## src/rtl/uart_command_serializer_if.sv

```systemverilog
// Signal bundle between command logic / UART TX core and uart_command_serializer.
// The slave modport is the serializer's view; master is the surrounding logic.
interface uart_command_serializer_if;
    // Handshakes: send is a one-cycle request, honoured only while done=1.
    // tx_start is a one-cycle pulse with tx_data valid in that cycle.
    // The UART raises tx_busy to accept the byte and drops it when finished.
    logic [1023:0] input_data;
    logic [7:0]    input_data_size;
    logic          send;
    logic          ble_side;
    logic          tx_busy;
    logic [7:0]    tx_data;
    logic          tx_start;
    logic          busy;
    logic          done;
    logic          error;
    logic [2:0]    dbg_state;

    modport master (
        output input_data, input_data_size, send, ble_side, tx_busy,
        input  tx_data, tx_start, busy, done, error, dbg_state
    );

    modport slave (
        input  input_data, input_data_size, send, ble_side, tx_busy,
        output tx_data, tx_start, busy, done, error, dbg_state
    );
endinterface

```

## src/rtl/uart_command_serializer.sv

```systemverilog
// Streams a latched command buffer byte-by-byte to a UART TX core, then the terminator.
// Define UART_CMD_SER_LEN_PREFIX_EN to send the byte count ahead of the payload.
module uart_command_serializer #(
    parameter int TIMEOUT = 2000
) (
    input logic                     clk,
    input logic                     reset,
    uart_command_serializer_if.slave bus
);

    localparam int TW = $clog2(TIMEOUT + 1);

    typedef enum logic [2:0] {
        S_IDLE        = 3'd0,
        S_LOAD        = 3'd1,
        S_WAIT_ACCEPT = 3'd2,
        S_WAIT_DONE   = 3'd3,
        S_FINISH      = 3'd4
    } state_t;

    typedef enum logic [1:0] {
        PH_PREFIX  = 2'd0,
        PH_PAYLOAD = 2'd1,
        PH_TERM    = 2'd2
    } phase_t;

    state_t          state;
    state_t          state_n;
    phase_t          phase;
    logic [1023:0]   shift_q;
    logic [7:0]      remain_q;
    logic            ble_q;
    logic            term2_q;
    logic [TW-1:0]   tmo_q;
    logic [7:0]      tx_data_q;
    logic            tx_start_q;
    logic            error_q;

    logic            size_ok;
    logic            tmo_hit;
    logic            last_byte;
    logic            accept;
    logic            reject;
    logic            issue;
    logic            advance;
    logic            abort;
    logic [7:0]      cur_byte;

    assign size_ok   = (bus.input_data_size != 8'd0) && (bus.input_data_size <= 8'd128);
    assign tmo_hit   = (tmo_q == TW'(TIMEOUT - 1));
    assign last_byte = (phase == PH_TERM) && (ble_q || term2_q);

    // The prefix byte equals remain_q because nothing has been consumed yet.
    always_comb begin
        cur_byte = 8'h00;
        case (phase)
            PH_PREFIX:  cur_byte = remain_q;
            PH_PAYLOAD: cur_byte = shift_q[7:0];
            PH_TERM:    cur_byte = ble_q ? 8'h0D : (term2_q ? 8'hEF : 8'hBE);
            default:    cur_byte = 8'h00;
        endcase
    end

    always_ff @(posedge clk) begin
        if (reset) begin
            state <= S_IDLE;
        end else begin
            state <= state_n;
        end
    end

    always_comb begin
        state_n = state;
        accept  = 1'b0;
        reject  = 1'b0;
        issue   = 1'b0;
        advance = 1'b0;
        abort   = 1'b0;
        case (state)
            S_IDLE: begin
                if (bus.send) begin
                    if (size_ok) begin
                        accept  = 1'b1;
                        state_n = S_LOAD;
                    end else begin
                        reject = 1'b1;
                    end
                end
            end
            S_LOAD: begin
                if (!bus.tx_busy) begin
                    issue   = 1'b1;
                    state_n = S_WAIT_ACCEPT;
                end
            end
            S_WAIT_ACCEPT: begin
                if (bus.tx_busy) begin
                    state_n = S_WAIT_DONE;
                end else if (tmo_hit) begin
                    abort   = 1'b1;
                    state_n = S_IDLE;
                end
            end
            S_WAIT_DONE: begin
                if (!bus.tx_busy) begin
                    advance = 1'b1;
                    state_n = last_byte ? S_FINISH : S_LOAD;
                end else if (tmo_hit) begin
                    abort   = 1'b1;
                    state_n = S_IDLE;
                end
            end
            S_FINISH: begin
                state_n = S_IDLE;
            end
            default: begin
                state_n = S_IDLE;
            end
        endcase
    end

    always_ff @(posedge clk) begin
        if (reset) begin
            phase      <= PH_PAYLOAD;
            shift_q    <= '0;
            remain_q   <= 8'd0;
            ble_q      <= 1'b0;
            term2_q    <= 1'b0;
            tmo_q      <= '0;
            tx_data_q  <= 8'h00;
            tx_start_q <= 1'b0;
            error_q    <= 1'b0;
        end else begin
            tx_start_q <= issue;
            if (issue) begin
                tx_data_q <= cur_byte;
            end

            if (accept) begin
                error_q <= 1'b0;
            end else if (reject || abort) begin
                error_q <= 1'b1;
            end

            // Counter restarts whenever a wait state is entered or left.
            if ((state == S_WAIT_ACCEPT || state == S_WAIT_DONE) && state_n == state) begin
                tmo_q <= tmo_q + TW'(1);
            end else begin
                tmo_q <= '0;
            end

            if (accept) begin
                shift_q  <= bus.input_data;
                remain_q <= bus.input_data_size;
                ble_q    <= bus.ble_side;
                term2_q  <= 1'b0;
`ifdef UART_CMD_SER_LEN_PREFIX_EN
                phase    <= PH_PREFIX;
`else
                phase    <= PH_PAYLOAD;
`endif
            end else if (advance) begin
                case (phase)
                    PH_PREFIX: begin
                        phase <= PH_PAYLOAD;
                    end
                    PH_PAYLOAD: begin
                        shift_q  <= shift_q >> 8;
                        remain_q <= remain_q - 8'd1;
                        if (remain_q == 8'd1) begin
                            phase <= PH_TERM;
                        end
                    end
                    PH_TERM: begin
                        term2_q <= 1'b1;
                    end
                    default: begin
                        phase <= PH_PAYLOAD;
                    end
                endcase
            end
        end
    end

    assign bus.tx_data   = tx_data_q;
    assign bus.tx_start  = tx_start_q;
    assign bus.error     = error_q;
    assign bus.busy      = (state == S_LOAD) || (state == S_WAIT_ACCEPT) || (state == S_WAIT_DONE);
    assign bus.done      = (state == S_IDLE) || (state == S_FINISH);
    assign bus.dbg_state = state;

endmodule

```

## src/flat_wrapper.sv

```systemverilog
// flat-port wrapper written by rule: the top's interface ports become plain ports
module uart_command_serializer_flat 
#(
    parameter int TIMEOUT = 2000
)
  (clk, reset, bus_input_data, bus_input_data_size, bus_send, bus_ble_side, bus_tx_busy, bus_tx_data, bus_tx_start, bus_busy, bus_done, bus_error, bus_dbg_state);
  uart_command_serializer_if bus_i ();
  input logic clk;
  input logic reset;
  input wire logic [$bits(bus_i.input_data)-1:0] bus_input_data;
  input wire logic [$bits(bus_i.input_data_size)-1:0] bus_input_data_size;
  input wire logic [$bits(bus_i.send)-1:0] bus_send;
  input wire logic [$bits(bus_i.ble_side)-1:0] bus_ble_side;
  input wire logic [$bits(bus_i.tx_busy)-1:0] bus_tx_busy;
  output wire logic [$bits(bus_i.tx_data)-1:0] bus_tx_data;
  output wire logic [$bits(bus_i.tx_start)-1:0] bus_tx_start;
  output wire logic [$bits(bus_i.busy)-1:0] bus_busy;
  output wire logic [$bits(bus_i.done)-1:0] bus_done;
  output wire logic [$bits(bus_i.error)-1:0] bus_error;
  output wire logic [$bits(bus_i.dbg_state)-1:0] bus_dbg_state;
  assign bus_i.input_data = bus_input_data;
  assign bus_i.input_data_size = bus_input_data_size;
  assign bus_i.send = bus_send;
  assign bus_i.ble_side = bus_ble_side;
  assign bus_i.tx_busy = bus_tx_busy;
  assign bus_tx_data = bus_i.tx_data;
  assign bus_tx_start = bus_i.tx_start;
  assign bus_busy = bus_i.busy;
  assign bus_done = bus_i.done;
  assign bus_error = bus_i.error;
  assign bus_dbg_state = bus_i.dbg_state;
  uart_command_serializer #(.TIMEOUT(TIMEOUT)) u_core (.clk(clk), .reset(reset), .bus(bus_i));
endmodule
```

## config.mk

```make
export PLATFORM = ihp-sg13g2
export DESIGN_NAME = uart_command_serializer_flat
export DESIGN_NICKNAME = d
export VERILOG_FILES = /design/src/rtl/uart_command_serializer_if.sv /design/src/rtl/uart_command_serializer.sv /design/src/flat_wrapper.sv
export SDC_FILE = /design/constraint.sdc
export NUM_CORES = 2
export LEC_CHECK = 0
export ABC_AREA = 1
export BUFFER_PORTS_ARGS = -buffer_cell sg13g2_buf_4
export CAP_MARGIN = 10
export CORE_ASPECT_RATIO = 1.2
export CORE_MARGIN = 25
export CORE_UTILIZATION = 50
export DETAILED_ROUTE_END_ITERATION = 8
export PLACE_DENSITY = 0.86
export SLEW_MARGIN = 20
export SYNTH_ARGS = -nofsm -noshare
export SYNTH_HDL_FRONTEND = slang
export SYNTH_SLANG_ARGS = --single-unit
```

## constraint.sdc

```tcl
create_clock -name clk -period 1.73 [get_ports clk]
set_input_delay 0 -clock clk [delete_from_list [all_inputs] [get_ports clk]]
set_output_delay 0 -clock clk [all_outputs]
set_load 0.02 [all_outputs]
```

==> metrics.yaml <==
fmax_mhz: 529
drc: 0
antenna_left: 0
first_pass_iters: 6
yosys-top-cells-area: "dfrbpq_1 (59%), a22oi_1 (12%), a21oi_1 (11%)"
synth_seq_area_share: 0.588
rows: 121
clock_latency_ps: 430
grt_usage: 0.225
hold_class: "input pin to flop"
synth_comb_area_leader: "compound AO/OA/AOI/OAI gates"
worstPathRequired_ps: 1970
r2r_cells: 11
yosys_warnings: 1
clockBufferDepth: 4
fillers: 5188
via_count: 66954
path_buf_inv: 7
rr_endpoint: "u_core.shift_q[423]"
well_tap_count: 0
regToRegStartpoint: "u_core.bus.dbg_state[0]"
postSynthAreaPerCell_um2: 18.2
clk_pin_slew_ps: 30
grt_pass1_wl_um: 549000
drive_above_1_share: 0.191
drt-total-wl_um: 443000
relSlewSlack: 0.868
root_buffer: "buf_16"
initial_utilization: 0.504
crit_chain: "dlygate4sd3_1 > buf_4 > inv_1 > nand2_1 > nor2_1 > nand2_2 > nand2_1 > nand2_2 > nor2_2 > buf_8 > buf_2 > buf_2 > buf_2 > nand2_1 > a21oi_1"
wl_per_cell_um: 51.7
hold_end: "u_core.shift_q[660]"
synth_cell_type_count: 28
die_h_um: 511
hold_viol_final: 0
fin_skew_ps: 33.3
grt_antenna_before_repair: 11
p_per_area_mw_per_mm2: 497
clock-sinks: 1060
hp-start: "bus_input_data[660]"
maxCapViolCount: 0
ys_ff_latch: 1060
worstHoldPathCells: 4
dp_hpwl_um: 214000
finalSetupViolations: 117
whs_ps: 186
leakagePower_nw: 3930
port_buffers: 1051
grt_pass1_vias: 58716
rrSetupSlack_ps: -110
grt_max_degree: 17
start_kind: "input pin"
synth_top_cell_area_share: 0.588
crit_family: "buffers and inverters"
synth_top_area_cell: "dfrbpq_1"
gp_routability_congestion: 0.652
synth_mux_area_frac: 0
synth-xor-area-share: 0.00131
fp.dieW_um: 434
final_nets: 9589
fin_crit_sh: 1.09
synthTopCellsByCount: "nand2_1 (1064), dfrbpq_1 (1060), a21oi_1 (1049)"
violations: "max-fanout violations, negative setup slack"
dieArea_mm2: 0.221
critical-path-max-stage-delay_ps: 380
worst_slack_ps: -162
synthCells: 4861
globalRouteOverflowTotal: 0
syn_to_final_growth_pct: 56.3
htreeDepth: 5
synth_compound_area_frac: 0.236
arrival_ps: 2130
netlist_area_mm2: 0.0884
worst_pin_slew_ps: 330
drtIter0Drc: 11261
critical_path_class: "input pin to flop"
vias_per_cell: 7.81
ys.flop_type: "dfrbpq_1"
synth.most_common_cell: "nand2_1"
fanout_violations: 1
synth-simple-area-share: 0.0978
fin_crit_ps: 1890
ioPinCount: 1052
cts-buffers-inserted: 182
irDropWorstVdd_mv: 24.6
cts_tree: "done"
drv_slew: 0
slowest_stage: "dlygate4sd3_1"
power_mw: 68.7
core_mm2: 0.175
grt_setup_unrepaired: "yes"
status: "complete, but fails checks"
end_kind: "flop"
path_max_fanout: 8
area by class of cell:
class                   count  area, µm²  share of cell area
flip-flops and latches   1060      51900               0.376
repair buffers           2922      39700               0.288
multi-input cells        3281      30000               0.217
clock buffers             187       8480              0.0614
tie cells                1060       7690              0.0557
inverters                  45        252             0.00183
diodes                     14       76.2            0.000552
clock inverters             1       10.9           0.0000788
worst reg2reg max path, delay by kind of cell (launching register included):
kind | cells | stage delay (ps)
buffers and inverters | 4 | 600
AND/OR/NAND/NOR | 5 | 490
AO/OA/AOI/OAI | 2 | 380
flip-flops | 1 | 200
worst max path at each step:
stage	start	to	slack [ps]	cells after the start
after global routing	u_core.bus.dbg_state[1]	u_core.shift_q[423]	-140	10
after detailed placement	u_core.bus.dbg_state[1]	u_core.shift_q[829]	-160	11
after floorplan	u_core.bus.dbg_state[0]	u_core.shift_q[1019]	440	14
after global placement	bus_input_data_size[0]	u_core.shift_q[75]	70	14
final	bus_input_data_size[0]	u_core.shift_q[581]	-160	15
after CTS	u_core.bus.dbg_state[1]	u_core.shift_q[600]	9	11
power breakdown:
group	switching, mW	internal, mW
sequential	0.847	35.0
combinational	4.29	3.55
clock	9.24	15.8
total	14.4	54.3
state kept, by name, summed over array words and instances, names as in the netlist:
| name | flops |
|---|---|
| u_core.ble_q | 1 |
| u_core.bus.error | 1 |
| u_core.bus.tx_data | 8 |
| u_core.remain_q | 8 |
| u_core.bus.dbg_state | 3 |
| u_core.tmo_q | 11 |
| u_core.term2_q | 1 |
| u_core.shift_q | 1024 |
| u_core.phase | 2 |
| u_core.bus.tx_start | 1 |
logic make-up (layout without fill, tap and decap cells):
family	after synthesis	in the layout
other	1	1074
AND/OR/NAND/NOR	1175	1175
XOR/XNOR	8	8
AO/OA/AOI/OAI	2098	2098
flip-flops	1060	1060
buffers and inverters	519	3155
through the flow:
step / setup slack, ps / utilization / TNS [ps] / instances / cell area (µm²)
after floorplan: 437 / - / 0 / 5920 / 96100
after global placement: 70.7 / 0.637 / 0 / 7321 / 112000
after detailed placement: -159 / 0.638 / -6980 / 7329 / 112000
after CTS: 8.94 / 0.783 / 0 / 8556 / 137000
after global routing: -136 / 0.789 / -3800 / 8570 / 138000
final: -162 / 0.789 / -4510 / 8570 / 138000
timing repair:
item	4_1_cts	5_1_grt
setup buffers	2	1
hold buffers	1037	0
pin swaps	1	17
setup endpoints to repair	135	745
resized for setup	5	281
endpoints found under the hold margin	1046	0
per-layer routing:
| layer | wire [µm] | vias up | GRT usage |
|---|---|---|---|
| Metal1 | - | 24825 | - |
| Metal3 | 143000 | 10015 | 0.261 |
| Metal5 | 4410 | - | 0.00164 |
| Metal4 | 116000 | 696 | 0.115 |
| Metal2 | 179000 | 31418 | 0.569 |
layout by cell type, fill, tap and decap left out, types with 2 or more instances in the layout:
cell	synthesis	layout
buf_16	7	191
inv_4	1	2
dfrbpq_2	0	2
nor2_1	65	63
nand2_1	1064	1059
buf_2	98	227
buf_4	156	1110
antennanp	0	14
nor2b_1	4	4
o21ai_1	30	30
a21oi_1	1049	999
a21o_1	2	2
a21oi_2	0	50
nor3_1	7	7
nand2b_1	7	7
nor2_2	8	10
nand3_1	10	10
xor2_1	2	2
tiehi	1	1060
a22oi_1	1012	1012
buf_1	120	513
dlygate4sd3_1	0	1037
a221oi_1	5	5
xnor2_1	6	6
nand4_1	3	3
buf_8	93	31
nand2_2	5	10
dfrbpq_1	1060	1058
inv_1	43	43
No activity file was read; power rests on OpenSTA's default activity.
